File: src/rtl/clk_div_prog.sv
// Runtime-programmable integer clock divider (D in [2, 2^WIDTH-1]) with a period-start tick.
// New divisors are staged through a load/busy handshake and applied only at a period wrap.
module clk_div_prog #(
  parameter int WIDTH     = 8,
  parameter int RESET_DIV = 2
) (
  input  logic             clk,
  input  logic             rst,
  input  logic             en,
  input  logic [WIDTH-1:0] div_val,
  input  logic             div_load,
  output logic             div_busy,
  output logic             div_err,
  output logic             clk_out,
  output logic             tick,
  output logic [WIDTH-1:0] cnt
);

  localparam logic [WIDTH-1:0] RST_DIV = WIDTH'(RESET_DIV);

  logic [WIDTH-1:0] cur_div;
  logic [WIDTH-1:0] pend_div;
  logic             pend_valid;

  logic [WIDTH-1:0] cnt_nxt;
  logic [WIDTH-1:0] div_nxt;
  logic [WIDTH-1:0] pend_div_nxt;
  logic             pend_valid_nxt;
  logic             clk_out_nxt;
  logic             tick_nxt;
  logic             wrap;
  logic             accept;
  logic             reject;
  logic [WIDTH:0]   half;

  assign div_busy = pend_valid;

  always_comb begin
    cnt_nxt        = cnt;
    div_nxt        = cur_div;
    pend_div_nxt   = pend_div;
    pend_valid_nxt = pend_valid;
    wrap           = (cnt == cur_div - WIDTH'(1));
    accept         = div_load && !pend_valid && (div_val >= WIDTH'(2));
    reject         = div_load && !accept;

    if (en) begin
      if (wrap) begin
        cnt_nxt = '0;
        if (pend_valid) begin
          div_nxt        = pend_div;
          pend_valid_nxt = 1'b0;
        end
      end else begin
        cnt_nxt = cnt + WIDTH'(1);
      end
    end

    // Acceptance needs pend_valid low, so it can never collide with an apply.
    if (accept) begin
      pend_valid_nxt = 1'b1;
      pend_div_nxt   = div_val;
    end

    // One extra bit keeps (D+1)>>1 exact at D = 2^WIDTH-1.
    half        = ({1'b0, div_nxt} + {{WIDTH{1'b0}}, 1'b1}) >> 1;
    clk_out_nxt = en ? ({1'b0, cnt_nxt} < half) : clk_out;
    tick_nxt    = en && (cnt_nxt == '0);
  end

  always_ff @(posedge clk) begin
    if (rst) begin
      cur_div    <= RST_DIV;
      cnt        <= RST_DIV - WIDTH'(1);
      pend_div   <= '0;
      pend_valid <= 1'b0;
      clk_out    <= 1'b0;
      tick       <= 1'b0;
      div_err    <= 1'b0;
    end else begin
      cur_div    <= div_nxt;
      cnt        <= cnt_nxt;
      pend_div   <= pend_div_nxt;
      pend_valid <= pend_valid_nxt;
      clk_out    <= clk_out_nxt;
      tick       <= tick_nxt;
      div_err    <= reject;
    end
  end

endmodule

File: config.mk
export PLATFORM = ihp-sg13g2
export DESIGN_NAME = clk_div_prog
export DESIGN_NICKNAME = d
export VERILOG_FILES = /design/src/rtl/clk_div_prog.sv
export SDC_FILE = /design/constraint.sdc
export NUM_CORES = 1
export LEC_CHECK = 0
export BUFFER_PORTS_ARGS = -buffer_cell sg13g2_buf_2
export CAP_MARGIN = 20
export CORE_MARGIN = 30
export CORE_UTILIZATION = 50
export CTS_CLUSTER_DIAMETER = 120
export DETAILED_ROUTE_END_ITERATION = 7
export PLACE_DENSITY = 0.78
export SYNTH_ARGS = -nofsm -noshare
export SYNTH_HDL_FRONTEND = slang
export SYNTH_SLANG_ARGS = --single-unit
export TNS_END_PERCENT = 30
File: constraint.sdc
create_clock -name clk -period 5.02 [get_ports clk]
set_input_delay 1.004 -clock clk [delete_from_list [all_inputs] [get_ports clk]]
set_output_delay 1.004 -clock clk [all_outputs]
set_load 0.02 [all_outputs]
### After elaboration in Yosys (flattened, before gate mapping)

Cells that the tools add are included.

| word-level totals | value |
|---|---|
| register bits | 28 |
| bits of input ports | 12 |
| output and inout port bits | 12 |

| cells by class | value |
|---|---|
| $add $sub $neg | 3 |
| magnitude comparators | 2 |
| eq/ne operators | 1 |
| muxes and demuxes | 8 |
| reductions and logical operators | 10 |

Operator list:

| operator | number |
|---|---|
| $mux 8 | 5 |
| $add 8x1->9 const B | 1 |
| $add 8x1->8 const B | 1 |
| $eq 8x8->1 | 1 |
| $ge 8x2->1 const B | 1 |
| $logic_not 8->1 | 1 |
| $lt 8x8->1 | 1 |
| $sub 8x1->8 const B | 1 |
| $logic_and 1x1->1 | 4 |
| $reduce_bool 2->1 | 2 |
| $mux 1 | 3 |
| $logic_not 1->1 | 2 |
| $reduce_and 2->1 | 1 |

### Depth between registers and ports, before layout

Gate-level depths: netlist (run 1).

| depth | value |
|---|---|
| word-level depth | 6 |
| mapped depth | 12 |
| depth with buffers taken out | 10 |

### Least setup slack after synthesis (run 1)

No wires, ideal clock.

| timing path | value |
|---|---|
| path type | input -> register |
| start point | input port en |
| end point | register clk_out |
| setup time | 121 ps |
| data arrival time | 2332 ps |
| required time | 4899 ps |
| path slack | 2567 ps |
| stages | 10 |
| buffers on the path | 2 |
| path through | buf_1 nand3_1 nor4_2 mux2_2 buf_8 nor4_1 nor4_2 a21oi_1 nand4_1 nand3_1 |

| on the way | value |
|---|---|
| word-level cells in the longest chain between the ends | 3 |
| elaborated cells on any way between the ends | 4 |
| classes of those cells | add/sub: 1; order compare: 1; mux: 2 |

Ends and longest elaborated chain:

| what | RTL line | RTL |
|---|---|---|
| start: declaration | 9 | `input logic en,` |
| $mux 8 | 47 | `if (en) begin` |
| $add 8x1->9 | 66 | `half = ({1'b0, div_nxt} + {{WIDTH{1'b0}}, 1'b1}) >> 1;` |
| $lt 8x8->1 | 67 | `clk_out_nxt = en ? ({1'b0, cnt_nxt} < half) : clk_out;` |
| end signal: assignment | 85 | `clk_out <= clk_out_nxt;` |
| end: declaration | 14 | `output logic clk_out,` |

Parallel ways exist; a longest one is shown, timed or not.
A chain may end at the register's enable or synchronous reset.

### Final worst setup path (run 1)

Ends and elaborated chain as after synthesis.

==> impl_metrics.json, run 1 <==
{
  "status": "finished, final reports clean",
  "r2r_start": "cur_div[1]",
  "wl_per_cell_microns": 21.0,
  "worstPathMaxFanout": 8,
  "drv_slew": 0,
  "cap_viol_max_count": 0,
  "hold_path.class": "flip-flop to flip-flop",
  "clkTransAtPathRegs_ns": 0.06,
  "synth_common_cells": "nand2_1 (36), dfrbpq_1 (28), a21oi_1 (23), nor2_1 (21), inv_1 (16)",
  "taps": 0,
  "grt_max_degree": 9,
  "drv_fanout": 0,
  "clk_path_buf_depth": 2,
  "hpwlAfterDp_microns": 5310,
  "startpoint": "en",
  "die_height_microns": 145,
  "nNetsFinal": 328,
  "detail-route-antenna-nets": 0,
  "path_class": "input pin to flip-flop",
  "gp_congestion": 0.500,
  "ys_seq_elements": 28,
  "syn_to_final_growth_pct": 13.1,
  "wl_metal3_microns": 2980,
  "port_buffers": 23,
  "drc": 0,
  "total_power_mw": 0.503,
  "via_count": 1817,
  "drt_iter0_drc": 81,
  "synth_most_common_cell": "nand2_1",
  "via_per_inst": 5.79,
  "synth_warnings": 1,
  "antenna_found_initial": 0,
  "die_x_microns": 145,
  "grt_pass1_wl_microns": 10600,
  "dr.pass1.iters": 4,
  "worstSetupStartpointType": "input pin",
  "initial_utilization_pct": 51.4,
  "min_period_ns": 2.47,
  "grt.total_usage_pct": 4.22,
  "r2r_slack_ns": 2.58,
  "routed_wl_microns": 6590,
  "synth_top_area_cell": "dfrbpq_1",
  "cts_buffers": 5,
  "timing.hold.worst.start": "pend_div[4]",
  "cts_tree": "done",
  "end_kind": "flip-flop",
  "insertion_delay_ns": 0.20,
  "critPathArrivalTime_ns": 2.56,
  "synth.area.top_cells": "dfrbpq_1 (38%), nand2_1 (7.2%), a21oi_1 (5.7%)",
  "synth_top_area_share_pct": 37.8,
  "cts_hold_buf": 0,
  "num-fill-cells": 426,
  "routed.top_layer": "Metal4",
  "tightest_slew_ns": 0.426,
  "place_inst": 309,
  "fin_crit_sh_pct": 49.3,
  "core_sq_mm": 0.00707,
  "htreeDepth": 2,
  "synthesis.area_per_instance_sq_um": 14.4,
  "io_pins": 24,
  "cts-resized-gates": 0,
  "ys.flop_type": "dfrbpq_1",
  "postLayoutCoreUtil_pct": 58.1,
  "fin_cells": 314,
  "grt_overflow": 0,
  "synth_cell_types": 32,
  "clock_skew_ns": 0.00910,
  "max_freq_ghz": 0.404,
  "metal4WireLength_microns": 186,
  "cts_setup_buffers": 0,
  "p_leak_nw": 194,
  "root_buffer": "buf_4",
  "hold_viol_final": 0,
  "antenna_cells": 0,
  "cts_sinks": 28,
  "timing.setup.tns_ns": 0,
  "relSlewSlack_pct": 83.0,
  "die_area_sq_mm": 0.0211,
  "grt_pass1_vias": 1816,
  "seq_area_frac_synth_pct": 37.8,
  "cp.required_ns": 5.11,
  "p_per_area_mw_per_mm2": 123,
  "synth_cells": 253,
  "rsz0062_at_grt": "false",
  "setup_viol": 0,
  "ir_worst_vdd_v": 0.00119,
  "rows": 22,
  "drive_gt1_share_pct": 11.1,
  "drt-metal2-wl_microns": 3430,
  "synth_area_sq_mm": 0.00363
}
-- kinds of logic (layout without fill, tap and decap cells) --
group,count (synthesis),after routing,synth area share [%]
xor gates and xnor gates,16,16,6.40
buffers and inverters,27,61,5.80
and+or+nand+nor,124,124,31.2
muxes,13,13,6.60
other,1,28,0.200
DFF,28,28,37.8
AOI/OAI and AO/OA,44,44,12.0
-- power by group --
group          switching, mW  internal (mW)
clock network         0.0474         0.0369
registers            0.00775          0.316
logic                 0.0527         0.0421
-- metrics by stage --
stage	hold slack, ns	setup WS (ns)	area (sq um)
after floorplan	0.278	2.57	3830
after global placement	0.287	2.35	4040
after detailed placement	0.291	2.37	4040
after CTS	0.304	2.57	4110
after global routing	0.314	2.44	4110
final	0.300	2.55	4110
-- placed cells by master, fill, tap and decap left out, types with 3 or more instances in the layout --
cell type	n
nand2_1	36
dfrbpq_1	28
tiehi	28
a21oi_1	23
buf_2	23
nor2_1	21
buf_1	17
inv_1	16
xnor2_1	13
nand2b_1	13
o21ai_1	12
mux2_1	11
nand3_1	10
nor3_1	8
nor2b_1	5
nor4_1	5
nor4_2	5
and2_1	5
a21o_1	5
buf_4	5
or2_1	4
nand4_1	4
xor2_1	3
a221oi_1	3
nand3b_1	3
-- worst paths after layout --
check                      to  cells after the start
setup / recovery      clk_out                     10
hold / removal    pend_div[4]                      2
setup reg to reg      clk_out                     11
hold reg to reg   pend_div[4]                      2
-- per-layer routing --
metal	GRT usage, %	up-vias
Metal1	-	982
Metal2	10.4	793
Metal3	6.83	42
Metal4	0	0
Metal5	0	-
-- registers in the layout, indices dropped and copies added, names as in the netlist --
| register | flops |
|---|---|
| div_busy | 1 |
| div_err | 1 |
| cur_div | 8 |
| pend_div | 8 |
| cnt | 8 |
| tick | 1 |
| clk_out | 1 |
-- layout make-up --
class	instances	area, sq um	share of cell area (%)
multi-input combinational	197	2040	49.7
sequential	28	1370	33.4
timing repair buffer	40	332	8.08
tie	28	203	4.95
inverter	16	87.1	2.12
clock buffer	5	72.6	1.77
-- critical path: stages --
cell     delay (ns)
buf_2          0.07
nand3_1        0.10
nor4_2         0.36
mux2_1         0.29
buf_1          0.14
nor4_1         0.22
nor4_2         0.09
a21oi_1        0.11
nand4_1        0.11
nand3_1        0.06
Note: power is estimated with default switching activity, not from simulation.
==> run 2, diff against run 1 <==
clock period = 2.3 ns   (was 5.02 ns; I/O delays follow)
==> impl_metrics.json, run 2 (same netlist as run 1, synthesis figures left out) <==
{
  "rows": 22,
  "most-common-layout-cells": "nand2_1 (36), dfrbpq_1 (28), tiehi (28), buf_2 (24), a21oi_1 (23)",
  "max_freq_ghz": 0.470,
  "cp.required_ns": 2.38,
  "clkTransAtPathRegs_ns": 0.05,
  "drt-metal2-wl_microns": 3450,
  "cap_viol_max_count": 0,
  "p_leak_nw": 197,
  "worstSetupStartpointType": "flip-flop",
  "grt_pass1_wl_microns": 10400,
  "via_count": 1778,
  "rsz0062_at_grt": "false",
  "setup_slack_ns": 0.173,
  "grt_overflow": 0,
  "final_area_sq_mm": 0.00412,
  "wl_per_cell_microns": 20.9,
  "drt_iter0_drc": 112,
  "end_kind": "flip-flop",
  "tightest_slew_ns": 0.348,
  "grt.total_usage_pct": 4.20,
  "critPathArrivalTime_ns": 2.21,
  "initial_utilization_pct": 51.4,
  "hpwlAfterDp_microns": 5360,
  "cp_num_buf_inv": 1,
  "min_period_ns": 2.13,
  "drive_gt1_share_pct": 11.4,
  "die_x_microns": 145,
  "total_power_mw": 1.10,
  "syn_to_final_growth_pct": 13.6,
  "num-fill-cells": 407,
  "relSlewSlack_pct": 86.1,
  "cts_tree": "done",
  "multi_input_area_sq_mm": 0.00204,
  "path_class": "flip-flop to flip-flop",
  "gp_congestion": 0.501,
  "cts-resized-gates": 0,
  "core_sq_mm": 0.00707,
  "hold_path.class": "flip-flop to flip-flop",
  "die_height_microns": 145,
  "clk_path_buf_depth": 2,
  "antenna_found_initial": 0,
  "drv_fanout": 0,
  "fin_crit_sh_pct": 92.5,
  "via_per_inst": 5.63,
  "cp_common_cell": "mux2_1",
  "slowest_delay_ns": 0.28,
  "clock_skew_ns": 0.00358,
  "htreeDepth": 2,
  "setup_viol": 0,
  "final_common_cell": "nand2_1",
  "reg_top3": "cnt (8), cur_div (8), pend_div (8)",
  "grt_max_degree": 9,
  "port_buffers": 23,
  "metal4WireLength_microns": 191,
  "drv_slew": 0,
  "grt_pass1_vias": 1769,
  "taps": 0,
  "antenna_cells": 0,
  "crit_chain": "or4_1 > nor3_1 > mux2_1 > nor4_2 > buf_2 > mux2_1 > a221oi_1 > nand2b_1 > o21ai_1 > nand4_1 > nand3_1",
  "crit_slowest_cell": "or4_1",
  "worstPathMaxFanout": 8,
  "root_buffer": "buf_4",
  "dpl_cell_area_sq_mm": 0.00405,
  "drc": 0,
  "cts_hold_buf": 0,
  "place_ws_ns": 0.162,
  "die_area_sq_mm": 0.0211,
  "detail-route-antenna-nets": 0,
  "nNetsFinal": 330,
  "wl_metal3_microns": 2940,
  "io_pins": 24,
  "ir_worst_vdd_v": 0.00284,
  "seq_area_sq_mm": 0.00137,
  "path_delay_family": "simple AND/OR/NAND/NOR gates",
  "cts_sinks": 28,
  "status": "finished, final reports clean",
  "dr.pass1.iters": 4,
  "p_per_area_mw_per_mm2": 267,
  "cts_buffers": 5,
  "routed_wl_microns": 6590,
  "cts_setup_buffers": 0,
  "timing.setup.tns_ns": 0,
  "hold_viol_final": 0,
  "insertion_delay_ns": 0.20
}
run 2: cell types whose count changed in the layout (fill, tap and decap cells not counted):
cell	change
buf_1	+1
buf_2	+1
run 2: path summary, 6_finish.rpt:
check         startpoint     endpoint  slack (ns)  cells past startpoint
min reg2reg  pend_div[4]  pend_div[4]        0.30                      2
max reg2reg   cur_div[1]      clk_out        0.17                     11
min          pend_div[4]  pend_div[4]        0.30                      2
max           cur_div[1]      clk_out        0.17                     11
run 2: area by class of cell:
type                            count  area share (%)
Tie cell                           28            4.93
Sequential cell                    28            33.3
Timing Repair Buffer               42            8.45
Multi-Input combinational cell    197            49.5
Clock buffer                        5            1.76
Inverter                           16            2.11
run 2: tightest hold or removal path: stages, from the launching register on:
cell	delay, ns
dfrbpq_1	0.19
nand2_1	0.04
a21oi_1	0.05
run 2: per-stage QoR:
step	util [%]	cells	hold slack [ns]
global placement	57.3	311	0.286
finish	58.4	316	0.305
CTS	58.3	316	0.307
floorplan	-	280	0.278
global route	58.4	316	0.324
detailed placement	57.3	311	0.293
run 2: metal layers:
layer / vias to the layer above / share of wire (%) / GRT usage [%]
Metal1: 988 / - / -
Metal2: 757 / 52 / 10.2
Metal3: 33 / 45 / 6.93
Metal4: 0 / 2.9 / 0
Metal5: - / 0 / 0
run 2: power by group:
| part | internal (mW) | switching (mW) |
|---|---|---|
| logic | 0.0938 | 0.117 |
| clock network | 0.0806 | 0.103 |
| registers | 0.691 | 0.0153 |
==> run 3, diff against run 2 <==
CORE_UTILIZATION = 59   (was 50)
PLACE_DENSITY = 0.89   (was 0.78)
==> impl_metrics.json, run 3 (same netlist as run 1, synthesis figures left out) <==
{
  "status": "finished, final reports clean",
  "grt_max_degree": 9,
  "grt_pass1_vias": 1826,
  "cp_num_buf_inv": 2,
  "drc": 0,
  "p_leak_nw": 122,
  "clock_skew_ns": 0.00889,
  "die_area_sq_mm": 0.0192,
  "rows": 20,
  "die_x_microns": 138,
  "r2r_slack_ns": 0.22,
  "cts_tree": "done",
  "num-fill-cells": 316,
  "taps": 0,
  "syn_to_final_growth_pct": 14.2,
  "relSlewSlack_pct": 86.3,
  "tightest_slew_ns": 0.342,
  "antenna_found_initial": 0,
  "port_buffers": 23,
  "io_pins": 24,
  "worstPathMaxFanout": 8,
  "hold_viol_final": 0,
  "reg_top3": "cnt (8), cur_div (8), pend_div (8)",
  "fin_crit_sh_pct": 90.6,
  "worstSetupStartpointType": "flip-flop",
  "wl_metal3_microns": 2700,
  "crit_slowest_cell": "dfrbpq_1",
  "min_period_ns": 2.08,
  "clkTransAtPathRegs_ns": 0.05,
  "drt-metal2-wl_microns": 3730,
  "p_per_area_mw_per_mm2": 266,
  "drt_iter0_drc": 126,
  "end_kind": "flip-flop",
  "hold_path.class": "flip-flop to flip-flop",
  "wl_per_cell_microns": 21.0,
  "max_freq_ghz": 0.480,
  "nNetsFinal": 333,
  "grt_pass1_wl_microns": 10800,
  "slowest_delay_ns": 0.25,
  "crit_chain": "or4_1 > nor3_1 > mux2_1 > nor4_2 > buf_2 > mux2_2 > buf_1 > nor3_1 > nor4_2 > a21oi_1 > nand4_1 > nand3_1",
  "gp_congestion": 0.509,
  "critPathArrivalTime_ns": 2.16,
  "cap_viol_max_count": 0,
  "grt_overflow": 0,
  "final_common_cell": "nand2_1",
  "grt.total_usage_pct": 4.83,
  "core_sq_mm": 0.00588,
  "most-common-layout-cells": "nand2_1 (36), dfrbpq_1 (28), tiehi (28), buf_2 (25), a21oi_1 (23)",
  "clk_path_buf_depth": 2,
  "dr.pass1.iters": 4,
  "insertion_delay_ns": 0.20,
  "via_count": 1858,
  "drive_gt1_share_pct": 11.6,
  "rsz0062_at_grt": "false",
  "htreeDepth": 2,
  "initial_utilization_pct": 61.8,
  "antenna_cells": 0,
  "metal4WireLength_microns": 280,
  "ir_worst_vdd_v": 0.00562,
  "cp.required_ns": 2.38,
  "via_per_inst": 5.82,
  "drv_fanout": 0,
  "cts_hold_buf": 0,
  "place_inst": 312,
  "routed_wl_microns": 6710,
  "fin_cells": 319,
  "cts_sinks": 28,
  "timing.setup.tns_ns": 0,
  "cts_buffers": 5,
  "setup_viol": 0,
  "root_buffer": "buf_4",
  "path_class": "flip-flop to flip-flop",
  "path_delay_family": "simple AND/OR/NAND/NOR gates",
  "detail-route-antenna-nets": 0,
  "hpwlAfterDp_microns": 5460,
  "die_height_microns": 138,
  "drv_slew": 0
}
[run 3: tightest hold or removal path: stages (launching register included)]
cell and delay, ns:
dfrbpq_1 0.19, nand2_1 0.04, a21oi_1 0.05
[run 3: timing repair]
item | in CTS | in global routing
setup buffers | 0 | 2
endpoints found under the setup margin | 0 | 1
resized for setup | 0 | 0
[run 3: final cells by class]
cell class / instances / area [sq um] / area share, %
multi-input cells: 197 / 2040 / 49.2
flip-flops and latches: 28 / 1370 / 33.1
inverters: 16 / 87.1 / 2.10
clock buffers: 5 / 72.6 / 1.75
tie cells: 28 / 203 / 4.90
repair buffers: 45 / 372 / 8.97
[run 3: where the power goes]
| group | switching [mW] | internal [mW] |
|---|---|---|
| sequential | 0.0163 | 0.691 |
| clock | 0.103 | 0.0806 |
| combinational | 0.119 | 0.0959 |
[run 3: worst paths after layout]
check	cells after the start	to	from
worst max-delay path	12	clk_out	cur_div[1]
worst min-delay path	2	pend_div[6]	pend_div[6]
worst max register to register	12	clk_out	cur_div[1]
worst min register to register	2	pend_div[6]	pend_div[6]
[run 3: per-layer routing]
layer   global-route usage [%]  part of all wire (%)
Metal3                    6.89                    40
Metal4                       0                   4.2
Metal2                    13.1                    56
Metal5                       0                     0
[run 3: per-stage QoR]
step                      utilization (%)  setup WS [ns]  area, sq um  hold slack [ns]  total power [mW]
final                                70.6          0.217         4150            0.312              1.11
after global placement               69.0          0.220         4060            0.293             0.921
after CTS                            70.3         0.0942         4130            0.315              1.11
after floorplan                         -          0.292         3830            0.278             0.867
after global routing                 70.6          0.101         4150            0.329              1.14
after detailed placement             69.0          0.124         4060            0.302             0.926
